===== config.mk =====
export PLATFORM = ihp-sg13g2
export DESIGN_NAME = branch_sequencer
export DESIGN_NICKNAME = d
export VERILOG_FILES = /design/src/rtl/branch_sequencer.sv
export SDC_FILE = /design/constraint.sdc
export NUM_CORES = 1
export LEC_CHECK = 0
export ABC_AREA = 1
export ABC_CLOCK_PERIOD_IN_PS = 1650
export BUFFER_PORTS_ARGS = -buffer_cell sg13g2_buf_4
export CORE_AREA = 18 18 81 84
export CTS_CLUSTER_SIZE = 4
export DETAILED_ROUTE_END_ITERATION = 6
export DIE_AREA = 0 0 99 102
export PLACE_DENSITY = 0.56
export SYNTH_ARGS = -nofsm -noshare
export SYNTH_HDL_FRONTEND = slang
export SYNTH_SLANG_ARGS = --single-unit

===== constraint.sdc =====
create_clock -name Clock -period 1.65 [get_ports Clock]
set_clock_uncertainty 0.15 [all_clocks]
set_input_delay 0.495 -clock Clock [delete_from_list [all_inputs] [get_ports Clock]]
set_output_delay 0.495 -clock Clock [all_outputs]
set_load 0.05 [all_outputs]

===== src/rtl/branch_sequencer.sv =====
// -----------------------------------------------------------------------------
// branch_sequencer
//
// Control-step sequencer for the conditional-branch instruction class
// (brzr / brnz / brpl / brmi) of the single-bus CPU datapath. It walks the
// fetch/execute sequence IDLE -> T0 .. T6, emits every datapath strobe, holds
// T1 until memory signals completion, and evaluates the CON flip-flop
// internally from the bus during T3. PCin is asserted in T6 only when the
// branch is taken.
//
// Parameters
//   DATA_WIDTH  bus width used for the CON evaluation (legal 20..64)
//   BR_OPCODE   value of ir[31:27] that identifies a branch
//   STAT_WIDTH  width of each statistics counter (only with BRANCH_STATS_EN)
//
// Ports
//   Clock           in   system clock, rising-edge active
//   Clear           in   asynchronous active-low reset
//   run             in   start a fetch from IDLE / continue after T6
//   mem_ready       in   memory read-complete handshake, sampled in T1
//   ir[31:0]        in   instruction register, valid from T3
//   bus[DW-1:0]     in   datapath bus, carries R[Ra] during T3
//   ctrl[15:0]      out  strobes, bit 15..0: PCout, MARin, IncPC, Zlowin,
//                        Zlowout, PCin, Read, MDRin, MDRout, IRin, Gra, Rout,
//                        CONin, Yin, Cout, ADD
//   con_out         out  CON flip-flop value
//   step[2:0]       out  state encoding: IDLE=0, T0..T6=1..7
//   unsupported     out  one-cycle pulse in T3 for a non-branch opcode
//   taken_count     out  saturating count of taken branches    (stats only)
//   nottaken_count  out  saturating count of not-taken branches (stats only)
//
// Optional feature
//   Define the macro BRANCH_STATS_EN to add the taken/not-taken counters and
//   their ports. Without it the block behaves identically minus the counters.
// -----------------------------------------------------------------------------
module branch_sequencer #(
    parameter int         DATA_WIDTH = 32,
    parameter logic [4:0] BR_OPCODE  = 5'b10010,
    parameter int         STAT_WIDTH = 16
) (
    input  logic                  Clock,
    input  logic                  Clear,
    input  logic                  run,
    input  logic                  mem_ready,
    input  logic [31:0]           ir,
    input  logic [DATA_WIDTH-1:0] bus,
    output logic [15:0]           ctrl,
    output logic                  con_out,
    output logic [2:0]            step,
    output logic                  unsupported
`ifdef BRANCH_STATS_EN
    ,
    output logic [STAT_WIDTH-1:0] taken_count,
    output logic [STAT_WIDTH-1:0] nottaken_count
`endif
);

    // Strobe bit positions within ctrl.
    localparam int B_PCOUT   = 15;
    localparam int B_MARIN   = 14;
    localparam int B_INCPC   = 13;
    localparam int B_ZLOWIN  = 12;
    localparam int B_ZLOWOUT = 11;
    localparam int B_PCIN    = 10;
    localparam int B_READ    = 9;
    localparam int B_MDRIN   = 8;
    localparam int B_MDROUT  = 7;
    localparam int B_IRIN    = 6;
    localparam int B_GRA     = 5;
    localparam int B_ROUT    = 4;
    localparam int B_CONIN   = 3;
    localparam int B_YIN     = 2;
    localparam int B_COUT    = 1;
    localparam int B_ADD     = 0;

    // Encoding doubles as the externally visible step number.
    typedef enum logic [2:0] {
        S_IDLE = 3'd0,
        S_T0   = 3'd1,
        S_T1   = 3'd2,
        S_T2   = 3'd3,
        S_T3   = 3'd4,
        S_T4   = 3'd5,
        S_T5   = 3'd6,
        S_T6   = 3'd7
    } state_t;

    state_t state_q, state_d;
    logic   con_q, con_d;

    logic   is_branch;
    logic   bus_zero;
    logic   bus_neg;
    logic   con_eval;

    // Only the opcode and the condition field of ir are decoded here.
    logic   unused_ir_bits;
    assign unused_ir_bits = ^{ir[26:21], ir[18:0]};

    // -------------------------------------------------------------------------
    // Condition evaluation from the bus (R[Ra] during T3)
    // -------------------------------------------------------------------------
    assign is_branch = (ir[31:27] == BR_OPCODE);
    assign bus_zero  = (bus == '0);
    assign bus_neg   = bus[DATA_WIDTH-1];

    always_comb begin
        con_eval = 1'b0;
        case (ir[20:19])
            2'b00:   con_eval = bus_zero;    // brzr
            2'b01:   con_eval = !bus_zero;   // brnz
            2'b10:   con_eval = !bus_neg;    // brpl, zero counts as plus
            default: con_eval = bus_neg;     // brmi
        endcase
    end

    // -------------------------------------------------------------------------
    // Next state and strobe decode.
    // ctrl is decoded from the registered state rather than registered itself:
    // the T1 strobes Zlowout/PCin must follow mem_ready within the same cycle,
    // and the reset state (IDLE) decodes to all-zero strobes, so an async
    // Clear drops every strobe immediately.
    // -------------------------------------------------------------------------
    always_comb begin
        state_d     = state_q;
        con_d       = con_q;
        ctrl        = '0;
        unsupported = 1'b0;

        case (state_q)
            S_IDLE: begin
                if (run) state_d = S_T0;
            end

            S_T0: begin
                ctrl[B_PCOUT]  = 1'b1;
                ctrl[B_MARIN]  = 1'b1;
                ctrl[B_INCPC]  = 1'b1;
                ctrl[B_ZLOWIN] = 1'b1;
                state_d        = S_T1;
            end

            S_T1: begin
                // Read/MDRin stay up for the whole wait; the PC update from Z
                // happens only in the completing cycle.
                ctrl[B_READ]  = 1'b1;
                ctrl[B_MDRIN] = 1'b1;
                if (mem_ready) begin
                    ctrl[B_ZLOWOUT] = 1'b1;
                    ctrl[B_PCIN]    = 1'b1;
                    state_d         = S_T2;
                end
            end

            S_T2: begin
                ctrl[B_MDROUT] = 1'b1;
                ctrl[B_IRIN]   = 1'b1;
                state_d        = S_T3;
            end

            S_T3: begin
                if (is_branch) begin
                    ctrl[B_GRA]   = 1'b1;
                    ctrl[B_ROUT]  = 1'b1;
                    ctrl[B_CONIN] = 1'b1;
                    con_d         = con_eval;
                    state_d       = S_T4;
                end else begin
                    // Not ours: abandon the instruction, leave CON alone.
                    unsupported = 1'b1;
                    state_d     = run ? S_T0 : S_IDLE;
                end
            end

            S_T4: begin
                ctrl[B_PCOUT] = 1'b1;
                ctrl[B_YIN]   = 1'b1;
                state_d       = S_T5;
            end

            S_T5: begin
                // Z = PC + 1 + sign-extended C offset.
                ctrl[B_COUT]   = 1'b1;
                ctrl[B_ADD]    = 1'b1;
                ctrl[B_ZLOWIN] = 1'b1;
                state_d        = S_T6;
            end

            S_T6: begin
                ctrl[B_ZLOWOUT] = 1'b1;
                ctrl[B_PCIN]    = con_q;
                state_d         = run ? S_T0 : S_IDLE;
            end

            default: begin
                state_d = S_IDLE;
            end
        endcase
    end

`ifdef BRANCH_STATS_EN
    // -------------------------------------------------------------------------
    // Taken / not-taken statistics. T6 always lasts exactly one cycle, so
    // every cycle spent in T6 is one branch completion.
    // -------------------------------------------------------------------------
    logic [STAT_WIDTH-1:0] taken_q, taken_d;
    logic [STAT_WIDTH-1:0] nottaken_q, nottaken_d;

    always_comb begin
        taken_d    = taken_q;
        nottaken_d = nottaken_q;
        if (state_q == S_T6) begin
            if (con_q) begin
                if (taken_q != '1) taken_d = taken_q + 1'b1;
            end else begin
                if (nottaken_q != '1) nottaken_d = nottaken_q + 1'b1;
            end
        end
    end

    assign taken_count    = taken_q;
    assign nottaken_count = nottaken_q;
`else
    localparam int unused_stat_width = STAT_WIDTH;
`endif

    // -------------------------------------------------------------------------
    // State registers
    // -------------------------------------------------------------------------
    always_ff @(posedge Clock or negedge Clear) begin
        if (!Clear) begin
            state_q    <= S_IDLE;
            con_q      <= 1'b0;
`ifdef BRANCH_STATS_EN
            taken_q    <= '0;
            nottaken_q <= '0;
`endif
        end else begin
            state_q    <= state_d;
            con_q      <= con_d;
`ifdef BRANCH_STATS_EN
            taken_q    <= taken_d;
            nottaken_q <= nottaken_d;
`endif
        end
    end

    assign step    = state_q;
    assign con_out = con_q;

endmodule

==> results of run 1 <==
-- cells by family after synthesis --
kind of cell,share of synthesized area
AO/OA/AOI/OAI,0.0399
AND/OR/NAND/NOR,0.592
flip-flops,0.239
buffers and inverters,0.129
-- stage by stage --
stage | setup slack (ns) | utilization | TNS (ns) | power [mW]
finish | -0.0509 | 0.476 | -0.142 | 1.03
floorplan | -0.287 | - | -0.851 | 0.673
CTS | -0.0417 | 0.464 | -0.114 | 1.01
global route | -0.0974 | 0.476 | -0.310 | 1.09
global placement | -0.101 | 0.434 | -0.326 | 0.932
detailed placement | -0.102 | 0.434 | -0.330 | 0.929
-- metal layers --
layer	wire (um)	track usage	vias to the layer above
Metal4	0	0	0
Metal3	1790	0.0877	0
Metal5	0	0	-
Metal1	-	-	394
Metal2	1510	0.0940	274
-- timing repair --
item | in CTS | in global routing
pin swaps | 1 | 1
setup buffers | 4 | 3
cloned | 0 | 0
hold buffers | 0 | 0
endpoints found under the setup margin | 4 | 6
resized for setup | 6 | 4
-- area by class of cell --
type / count / area share
Sequential cell: 4 / 0.105
Clock buffer: 4 / 0.0180
Multi-Input combinational cell: 63 / 0.290
Timing Repair Buffer: 72 / 0.550
Inverter: 11 / 0.0370
-- worst min-delay path: cells and delay by family, from the launching register on --
family           cells  cell delay (ns)
AND/OR/NAND/NOR      2             0.09
flip-flops           1             0.20
-- sequential cells by signal, summed over array words and instances, names as in the netlist --
register / cells
step: 3
con_out: 1
-- cells in the final DEF, fill, tap and decap left out --
cell type   n
inv_1       5
inv_2       6
or2_1       1
a21oi_1     1
dfrbpq_1    1
buf_16      1
a221oi_1    1
nand2_2     2
nand3_1     5
buf_4      58
buf_8       4
nor2b_2     1
and2_1      1
nand2_1    16
nor2_1     19
nor3_1      3
nor2_2      6
nand2b_1    2
nor2b_1     1
dfrbpq_2    3
buf_2       5
o21ai_1     1
buf_1       8
nor3_2      3
-- where the power goes --
part / total (mW) / switching (mW) / internal (mW)
clock network: 0.0698 / 0.0274 / 0.0423
registers: 0.234 / 0.0389 / 0.195
logic: 0.721 / 0.442 / 0.280
-- path summary, 6_finish.rpt --
kind	start	endpoint	slack (ns)	cells past startpoint
setup / recovery	ir[28]	ctrl[3]	-0.05	6
hold / removal	con_out	con_out	0.17	2
setup reg to reg	step[2]	step[0]	0.41	8
hold reg to reg	con_out	con_out	0.17	2
max in group asynchronous	Clear	step[0]	0.93	1
min in group asynchronous	Clear	step[1]	0.39	1
==> reports/metrics.csv, run 1 <==
stage,metric,value,unit
clocking,path_clk_slew,0.04,ns
sta,setup_viol,3,
clocking,root_buffer,buf_2,
status,failed_checks,negative setup slack,
routing,drtPass1Iterations,2,
synth,synth.most_common_cell,nor2_1,
synth,yosysWarningCount,1,
clocking,clock-sinks,4,
critical_path,crit_fanout,3,
floorplanning,die_x,99,um
final_layout,final_layout_size_suffix_gt1_frac,0.578,
place,port_buffers,63,
power,irDropWorstVdd,0.00286,V
clocking,clk_path_buf_depth,2,
synth,ys_seq_area_frac,0.239,
final_layout,seqCellArea,201,sq um
place,dp.cells,143,
critical_path,crit_arrival,1.06,ns
worst_hold_path,hold_class,flop to flop,
flow_run,max_cap_viol_count,0,
global_route,grt_overflow,0,
synth,synth_nets,152,
critical_path,critPathSlowestCell,nand3_1,
sta,final-hold-violation-count,0,
global_route,grt_max_degree,9,
floorplanning,coreArea,4010,sq um
routing,wire_per_inst,21.5,um
synth,yosys-top-cells-area,"dfrbpq_1 (24%), nor2_1 (21%), nand2_1 (15%)",
global_route,grt_pass1_vias,720,
critical_path,path_cells,buf_16 > nor2b_2 > nand3_1 > nor3_2 > buf_1 > buf_8,
critical_path,critical_path_required,1.00,ns
power,cellPowerDensity,537,nW/um^2
clocking,clk_latency,0.14,ns
critical_path,crit_path_end_kind,output pin,
routing,vias,668,
place,place_hpwl,2890,um
sta,period_needed,1.70,ns
sta,clock.fmax,0.588,GHz
final_layout,fin_nets,223,
routing,detailedRoute.firstIterationViolations,15,
critical_path,critPathLaunchType,input port,
final_layout,design_area,1910,sq um
final_layout,stdcell_count,154,
final_layout,multi_input_area,553,sq um
synth,synth_cell_types,19,
synth,netlist_area,818,sq um
sta,period_share,1.03,
global_route,antenna_found_initial,0,
synth,synth-main-ff-cell,dfrbpq_1,
critical_path,critPathKind,input port to output pin,
clocking,cts_tree,done,
critical_path,cp_num_buf_inv,3,
synth,yosys-top-cells-count,"nor2_1 (24), nand2_1 (17), inv_1 (10)",
final_layout,antennaDiodeCount,0,
global_route,grt_pass1_wl,5020,um
routing,totalWireLength,3310,um
synth,ys_ff_latch,4,
sta,hold_ws,0.165,ns
sta,final_max_slew_viol_count,0,
floorplanning,design.die.area,10100,sq um
place,place_area,1740,sq um
power,power.leakage,148,nW
critical_path,max_stage_delay,0.11,ns
sta,setup_slack,-0.0509,ns
critical_path,crit_family,simple AND/OR/NAND/NOR gates,
floorplanning,io_pins,89,
routing,drtAntennaViolNets,0,
floorplanning,initial_core_util,0.204,
sta,worst_slew_margin_rel,0.943,
routing,drc_errors,0,
clocking,cts_made_buffers,3,
routing,drt-vias-per-instance,4.34,
clocking,htree_levels,1,
sta,drv_fanout,0,
floorplanning,rows,17,
synth,yosys.area.top_type_share,0.239,
sta,rsz0062_at_grt,true,
final_layout,fillers,257,
synth,avgSynthCellArea,9.74,sq um
final_layout,syn2layout_area_growth,133,%
status,outcome,"complete, but fails checks",
synth,syn_inst,84,
place,globalplace.congestion,0.585,
sta,worstMarginPinSlew,0.144,ns
floorplanning,nWellTaps,0,
synth,yosysTopAreaCell,dfrbpq_1,
global_route,grt_usage,0.0455,
floorplanning,fp.dieH,102,um
(Power assumes the default switching activity.)
==> run 2, diff against run 1 <==
- BUFFER_PORTS_ARGS: -buffer_cell sg13g2_buf_4 -> not set
- DONT_BUFFER_PORTS: not set -> 1
- PLACE_DENSITY: 0.56 -> 0.3
- SKIP_LAST_GASP: not set -> 1
==> reports/metrics.csv, run 2 (synthesized netlist as in run 1, its figures left out) <==
stage,metric,value,unit,change
clocking,path_clk_slew,0.04,ns,about the same
sta,hold_ws,0.215,ns,was 0.165 ns
routing,drtPass1Iterations,3,,was 2
flow_run,max_cap_viol_count,0,,unchanged
worst_hold_path,min_from,step[1],,was con_out
sta,period_share,0.970,,was 1.03
power,power.leakage,188,nW,was 148 nW
final_layout,layout_common_cells,"nor2_1 (20), nand2_1 (16), buf_2 (9)",,"was buf_4 (58), nor2_1 (19), nand2_1 (16)"
critical_path,crit_path_end_kind,output pin,,unchanged
place,port_buffers,0,,was 63
routing,detailedRoute.firstIterationViolations,18,,was 15
critical_path,crit_arrival,0.96,ns,was 1.06 ns
place,place_hpwl,2300,um,was 2890 um
floorplanning,nWellTaps,0,,unchanged
sta,setup_slack,0.0499,ns,was -0.0509 ns
sta,worst_slew_margin_rel,0.903,,was 0.943
final_layout,layout_commonest_cell,nor2_1,,was buf_4
critical_path,critPathLaunchType,input port,,unchanged
critical_path,critPathKind,input port to output pin,,unchanged
routing,metal3_length,1210,um,was 1790 um
sta,rsz0062_at_grt,true,,unchanged
status,outcome,completed,,"was complete, but fails checks"
global_route,grt_overflow,0,,unchanged
clocking,root_buffer,buf_2,,unchanged
sta,drv_fanout,0,,unchanged
floorplanning,die_x,99,um,unchanged
sta,period_needed,1.60,ns,was 1.70 ns
floorplanning,coreArea,4010,sq um,unchanged
critical_path,rr_startpoint,step[1],,was step[2]
final_layout,syn2layout_area_growth,26.2,%,was 133%
routing,metal4_length,0,um,unchanged
power,cellPowerDensity,843,nW/um^2,was 537 nW/um^2
sta,worstMarginPinSlew,0.244,ns,was 0.144 ns
floorplanning,fp.dieH,102,um,unchanged
power,irDropWorstVdd,0.00168,V,was 0.00286 V
critical_path,crit_fanout,5,,was 3
routing,drc_errors,0,,unchanged
clocking,cts_made_buffers,3,,unchanged
clocking,cts_tree,done,,unchanged
routing,drtAntennaViolNets,0,,unchanged
clocking,hold_buffers,0,,unchanged
sta,clock.fmax,0.625,GHz,was 0.588 GHz
critical_path,cp_num_buf_inv,1,,was 3
floorplanning,io_pins,89,,unchanged
power,seqPwrFrac,0.262,,was 0.228
critical_path,crit_family,simple AND/OR/NAND/NOR gates,,unchanged
global_route,grt_usage,0.0360,,was 0.0455
worst_hold_path,hold_class,flop to flop,,unchanged
power,p_comb_frac,0.656,,was 0.704
final_layout,antennaDiodeCount,0,,unchanged
critical_path,cp-startpoint,ir[28],,unchanged
clocking,clk_latency,0.14,ns,about the same
critical_path,critical_path_required,1.00,ns,about the same
global_route,grt_pass1_vias,554,,was 720
sta,final_max_slew_viol_count,0,,unchanged
critical_path,critPathSlowestCell,buf_8,,was nand3_1
global_route,antenna_found_initial,0,,unchanged
clocking,clk_path_buf_depth,2,,unchanged
floorplanning,initial_core_util,0.204,,unchanged
critical_path,reg2reg_slack,0.49,ns,was 0.41 ns
power,power_switching_share,0.548,,was 0.495
sta,final-hold-violation-count,0,,unchanged
global_route,grt_max_degree,9,,unchanged
sta,setup_viol,0,,was 3
final_layout,largest_reg_flops,3,,unchanged
critical_path,max_stage_delay,0.16,ns,was 0.11 ns
final_layout,final_layout_size_suffix_gt1_frac,0.320,,was 0.578
floorplanning,design.die.area,10100,sq um,unchanged
power,clockPowerShare,0.083,,was 0.068
routing,totalWireLength,2520,um,was 3310 um
power,intPower,0.393,mW,was 0.517 mW
critical_path,path_cells,nor2b_2 > nand3_1 > nor3_2 > buf_8,,was buf_16 > nor2b_2 > nand3_1 > nor3_2 > buf_1 > buf_8
floorplanning,rows,17,,unchanged
global_route,grt_pass1_wl,3810,um,was 5020 um
final_layout,fin_nets,166,,was 223
routing,drt-vias-per-instance,5.02,,was 4.34
clocking,clock-sinks,4,,unchanged
final_layout,fillers,300,,was 257
routing,vias,487,,was 668
place,globalplace.congestion,0.572,,was 0.585
clocking,htree_levels,1,,unchanged
routing,wire_per_inst,25.9,um,was 21.5 um
routing,metal2_length,1310,um,was 1510 um
place,dp_slack,0.0192,ns,was -0.102 ns
power,p_sw,0.476,mW,was 0.508 mW
## run 2: cell count changes in the layout (fill, tap and decap cells not counted)
cell	before	now
buf_1	8	6
nor3_2	3	2
nor3_1	3	4
inv_2	6	5
buf_4	58	0
buf_16	1	0
inv_1	5	6
buf_2	5	9
nor2_2	6	5
nor2_1	19	20
## run 2: path summary, 6_finish.rpt
kind	to	cells after the start
worst max-delay path	ctrl[4]	4
worst min-delay path	step[1]	3
worst max register to register	step[0]	6
worst min register to register	step[1]	3
max in group asynchronous	step[2]	0
min in group asynchronous	step[0]	0
## run 2: cell type report
cell class	count	area, sq um	area share
clock buffers	4	34.5	0.0334
repair buffers	15	185	0.179
multi-input cells	63	543	0.525
inverters	11	68.9	0.0668
flip-flops and latches	4	201	0.195
## run 2: power by group through the flow
| stage | logic (mW) | registers (mW) | clock network [mW] |
|---|---|---|---|
| 2_1_floorplan | 0.386 | 0.286 | 0 |
| 3_3_place_gp | 0.577 | 0.229 | 0 |
| 3_5_place_dp | 0.577 | 0.229 | 0 |
| 4_1_cts | 0.578 | 0.228 | 0.0742 |
| 5_1_grt | 0.614 | 0.231 | 0.0805 |
| 6_report | 0.570 | 0.228 | 0.0719 |
## run 2: layer usage
metal,track usage,share of wire
Metal5,0,0
Metal2,0.0856,0.52
Metal3,0.0606,0.48
Metal4,0,0
## run 2: timing repair
item                                   in CTS  in global routing
setup buffers                               0                  0
setup endpoints to repair                   0                  4
endpoints found under the hold margin       0                  0
resized for setup                           0                  1
## run 2: tightest hold or removal path, stage by stage (launching register included)
cell	delay, ns
dfrbpq_2	0.21
nor2_2	0.04
inv_2	0.04
nand2_1	0.04
## run 2: per-stage QoR
stage / setup TNS [ns] / instances / instance area [sq um] / power [mW] / utilization
floorplan: -0.851 / 84 / 875 / 0.673 / -
global placement: 0 / 93 / 996 / 0.807 / 0.248
detailed placement: 0 / 93 / 996 / 0.806 / 0.248
CTS: 0 / 97 / 1030 / 0.880 / 0.257
global route: -0.00929 / 97 / 1030 / 0.926 / 0.257
finish: 0 / 97 / 1030 / 0.870 / 0.257
==> run 3, diff against run 2 <==
- REMOVE_ABC_BUFFERS: not set -> 1
==> reports/metrics.csv, run 3 (synthesized netlist as in run 1, its figures left out) <==
stage,metric,value,unit,change
status,outcome,completed,,unchanged
routing,drtAntennaViolNets,0,,unchanged
critical_path,critPathKind,input port to output pin,,unchanged
final_layout,antennaDiodeCount,0,,unchanged
critical_path,crit_path_end_kind,output pin,,unchanged
routing,drt-vias-per-instance,5.03,,was 5.02
sta,rsz0062_at_grt,true,,unchanged
routing,wire_per_inst,25.2,um,was 25.9 um
routing,metal2_length,1220,um,was 1310 um
sta,period_needed,1.60,ns,about the same
power,finalPower,0.855,mW,was 0.870 mW
routing,detailedRoute.firstIterationViolations,40,,was 18
sta,final-hold-violation-count,0,,unchanged
routing,metal3_length,1250,um,was 1210 um
critical_path,crit_fanout,5,,unchanged
final_layout,layout_common_cells,"nor2_1 (23), nand2_1 (17), inv_1 (10)",,"was nor2_1 (20), nand2_1 (16), buf_2 (9)"
clocking,cts_tree,done,,unchanged
final_layout,layout_commonest_cell,nor2_1,,unchanged
sta,worst_slew_margin_rel,0.906,,was 0.903
floorplanning,fp.dieH,102,um,unchanged
final_layout,syn2layout_area_growth,24.8,%,was 26.2%
flow_run,max_cap_viol_count,0,,unchanged
floorplanning,initial_core_util,0.204,,unchanged
final_layout,largest_reg_flops,3,,unchanged
clocking,clk_path_buf_depth,2,,unchanged
clocking,htree_levels,1,,unchanged
final_layout,stdcell_count,98,,was 97
final_layout,fin_nets,168,,was 166
floorplanning,nWellTaps,0,,unchanged
clocking,clock-sinks,4,,unchanged
sta,worstMarginPinSlew,0.235,ns,was 0.244 ns
global_route,grt_max_degree,9,,unchanged
place,dp.cells,95,,was 93
global_route,grt_overflow,0,,unchanged
clocking,clk_latency,0.13,ns,was 0.14 ns
critical_path,crit_arrival,0.96,ns,about the same
critical_path,critPathLaunchType,input port,,unchanged
power,irDropWorstVdd,0.00483,V,was 0.00168 V
place,place_hpwl,2300,um,about the same
routing,metal4_length,2,um,was 0 um
routing,totalWireLength,2470,um,was 2520 um
place,globalplace.congestion,0.536,,was 0.572
floorplanning,die_x,99,um,unchanged
power,power.leakage,189,nW,was 188 nW
floorplanning,design.die.area,10100,sq um,unchanged
power,cellPowerDensity,837,nW/um^2,was 843 nW/um^2
global_route,grt_pass1_wl,3720,um,was 3810 um
global_route,grt_usage,0.0345,,was 0.0360
final_layout,final_core_util,0.255,,was 0.257
clocking,root_buffer,buf_2,,unchanged
global_route,grt_pass1_vias,590,,was 554
sta,setup_viol,0,,unchanged
routing,drtPass1Iterations,3,,unchanged
critical_path,critical_path_required,1.00,ns,about the same
sta,clock.fmax,0.625,GHz,about the same
final_layout,final_layout_size_suffix_gt1_frac,0.204,,was 0.320
place,port_buffers,0,,unchanged
clocking,path_clk_slew,0.03,ns,was 0.04 ns
global_route,antenna_found_initial,0,,unchanged
worst_hold_path,hold_class,flop to flop,,unchanged
sta,period_share,0.970,,about the same
clocking,cts_made_buffers,3,,unchanged
floorplanning,rows,17,,unchanged
routing,top_layer,Metal4,,was Metal3
sta,final_max_slew_viol_count,0,,unchanged
floorplanning,coreArea,4010,sq um,unchanged
routing,vias,493,,was 487
floorplanning,io_pins,89,,unchanged
sta,drv_fanout,0,,unchanged
routing,drc_errors,0,,unchanged
[run 3: cell types whose count changed in the layout (fill, tap and decap cells not counted), sizes merged]
cell  previous run  this run
buf             19        20
[run 3: final cells by class]
class                           instances  area, sq um
Clock buffer                            3         27.2
Multi-Input combinational cell         63          521
Timing Repair Buffer                   17          216
Fill cell                             296         2990
Sequential cell                         4          196
Inverter                               11         61.7
[run 3: path summary, 6_finish.rpt]
check                      startpoint       to  slack (ns)  depth (start not counted)
min in group asynchronous       Clear  con_out        0.31                          0
max                            ir[28]  ctrl[3]        0.05                          4
max in group asynchronous       Clear  step[1]        1.02                          0
min reg2reg                   step[1]  step[1]        0.26                          3
min                           step[1]  step[1]        0.26                          3
max reg2reg                   step[1]  step[0]        0.48                          6
[run 3: report_power, final]
part | switching [mW] | total (mW) | internal [mW]
clock network | 0.0222 | 0.0578 | 0.0354
logic | 0.415 | 0.583 | 0.168
registers | 0.0259 | 0.215 | 0.189
[run 3: layer usage]
layer,vias to the layer above,track usage
Metal5,-,0
Metal4,0,0.000470
Metal3,2,0.0591
Metal2,208,0.0804
Metal1,283,-
[run 3: what timing repair did]
item	4_1_cts	5_1_grt
endpoints found under the setup margin	0	8
setup buffers	0	0
endpoints found under the hold margin	0	0
gates resized for setup	0	2
hold buffers	0	0
[run 3: metrics by stage]
stage	worst slack, ns	area (sq um)	TNS, ns	hold slack (ns)
after detailed placement	0.0360	989	0	0.247
after global routing	-0.0241	1020	-0.100	0.295
after floorplan	-0.942	775	-7.73	0.282
after global placement	0.0352	989	0	0.262
final	0.0492	1020	0	0.262
after CTS	0.0359	1020	0	0.256
[run 3: worst max-delay path: stages]
cell and delay (ns):
nor2b_2 0.08, nand3_1 0.10, nor3_2 0.11, buf_8 0.16
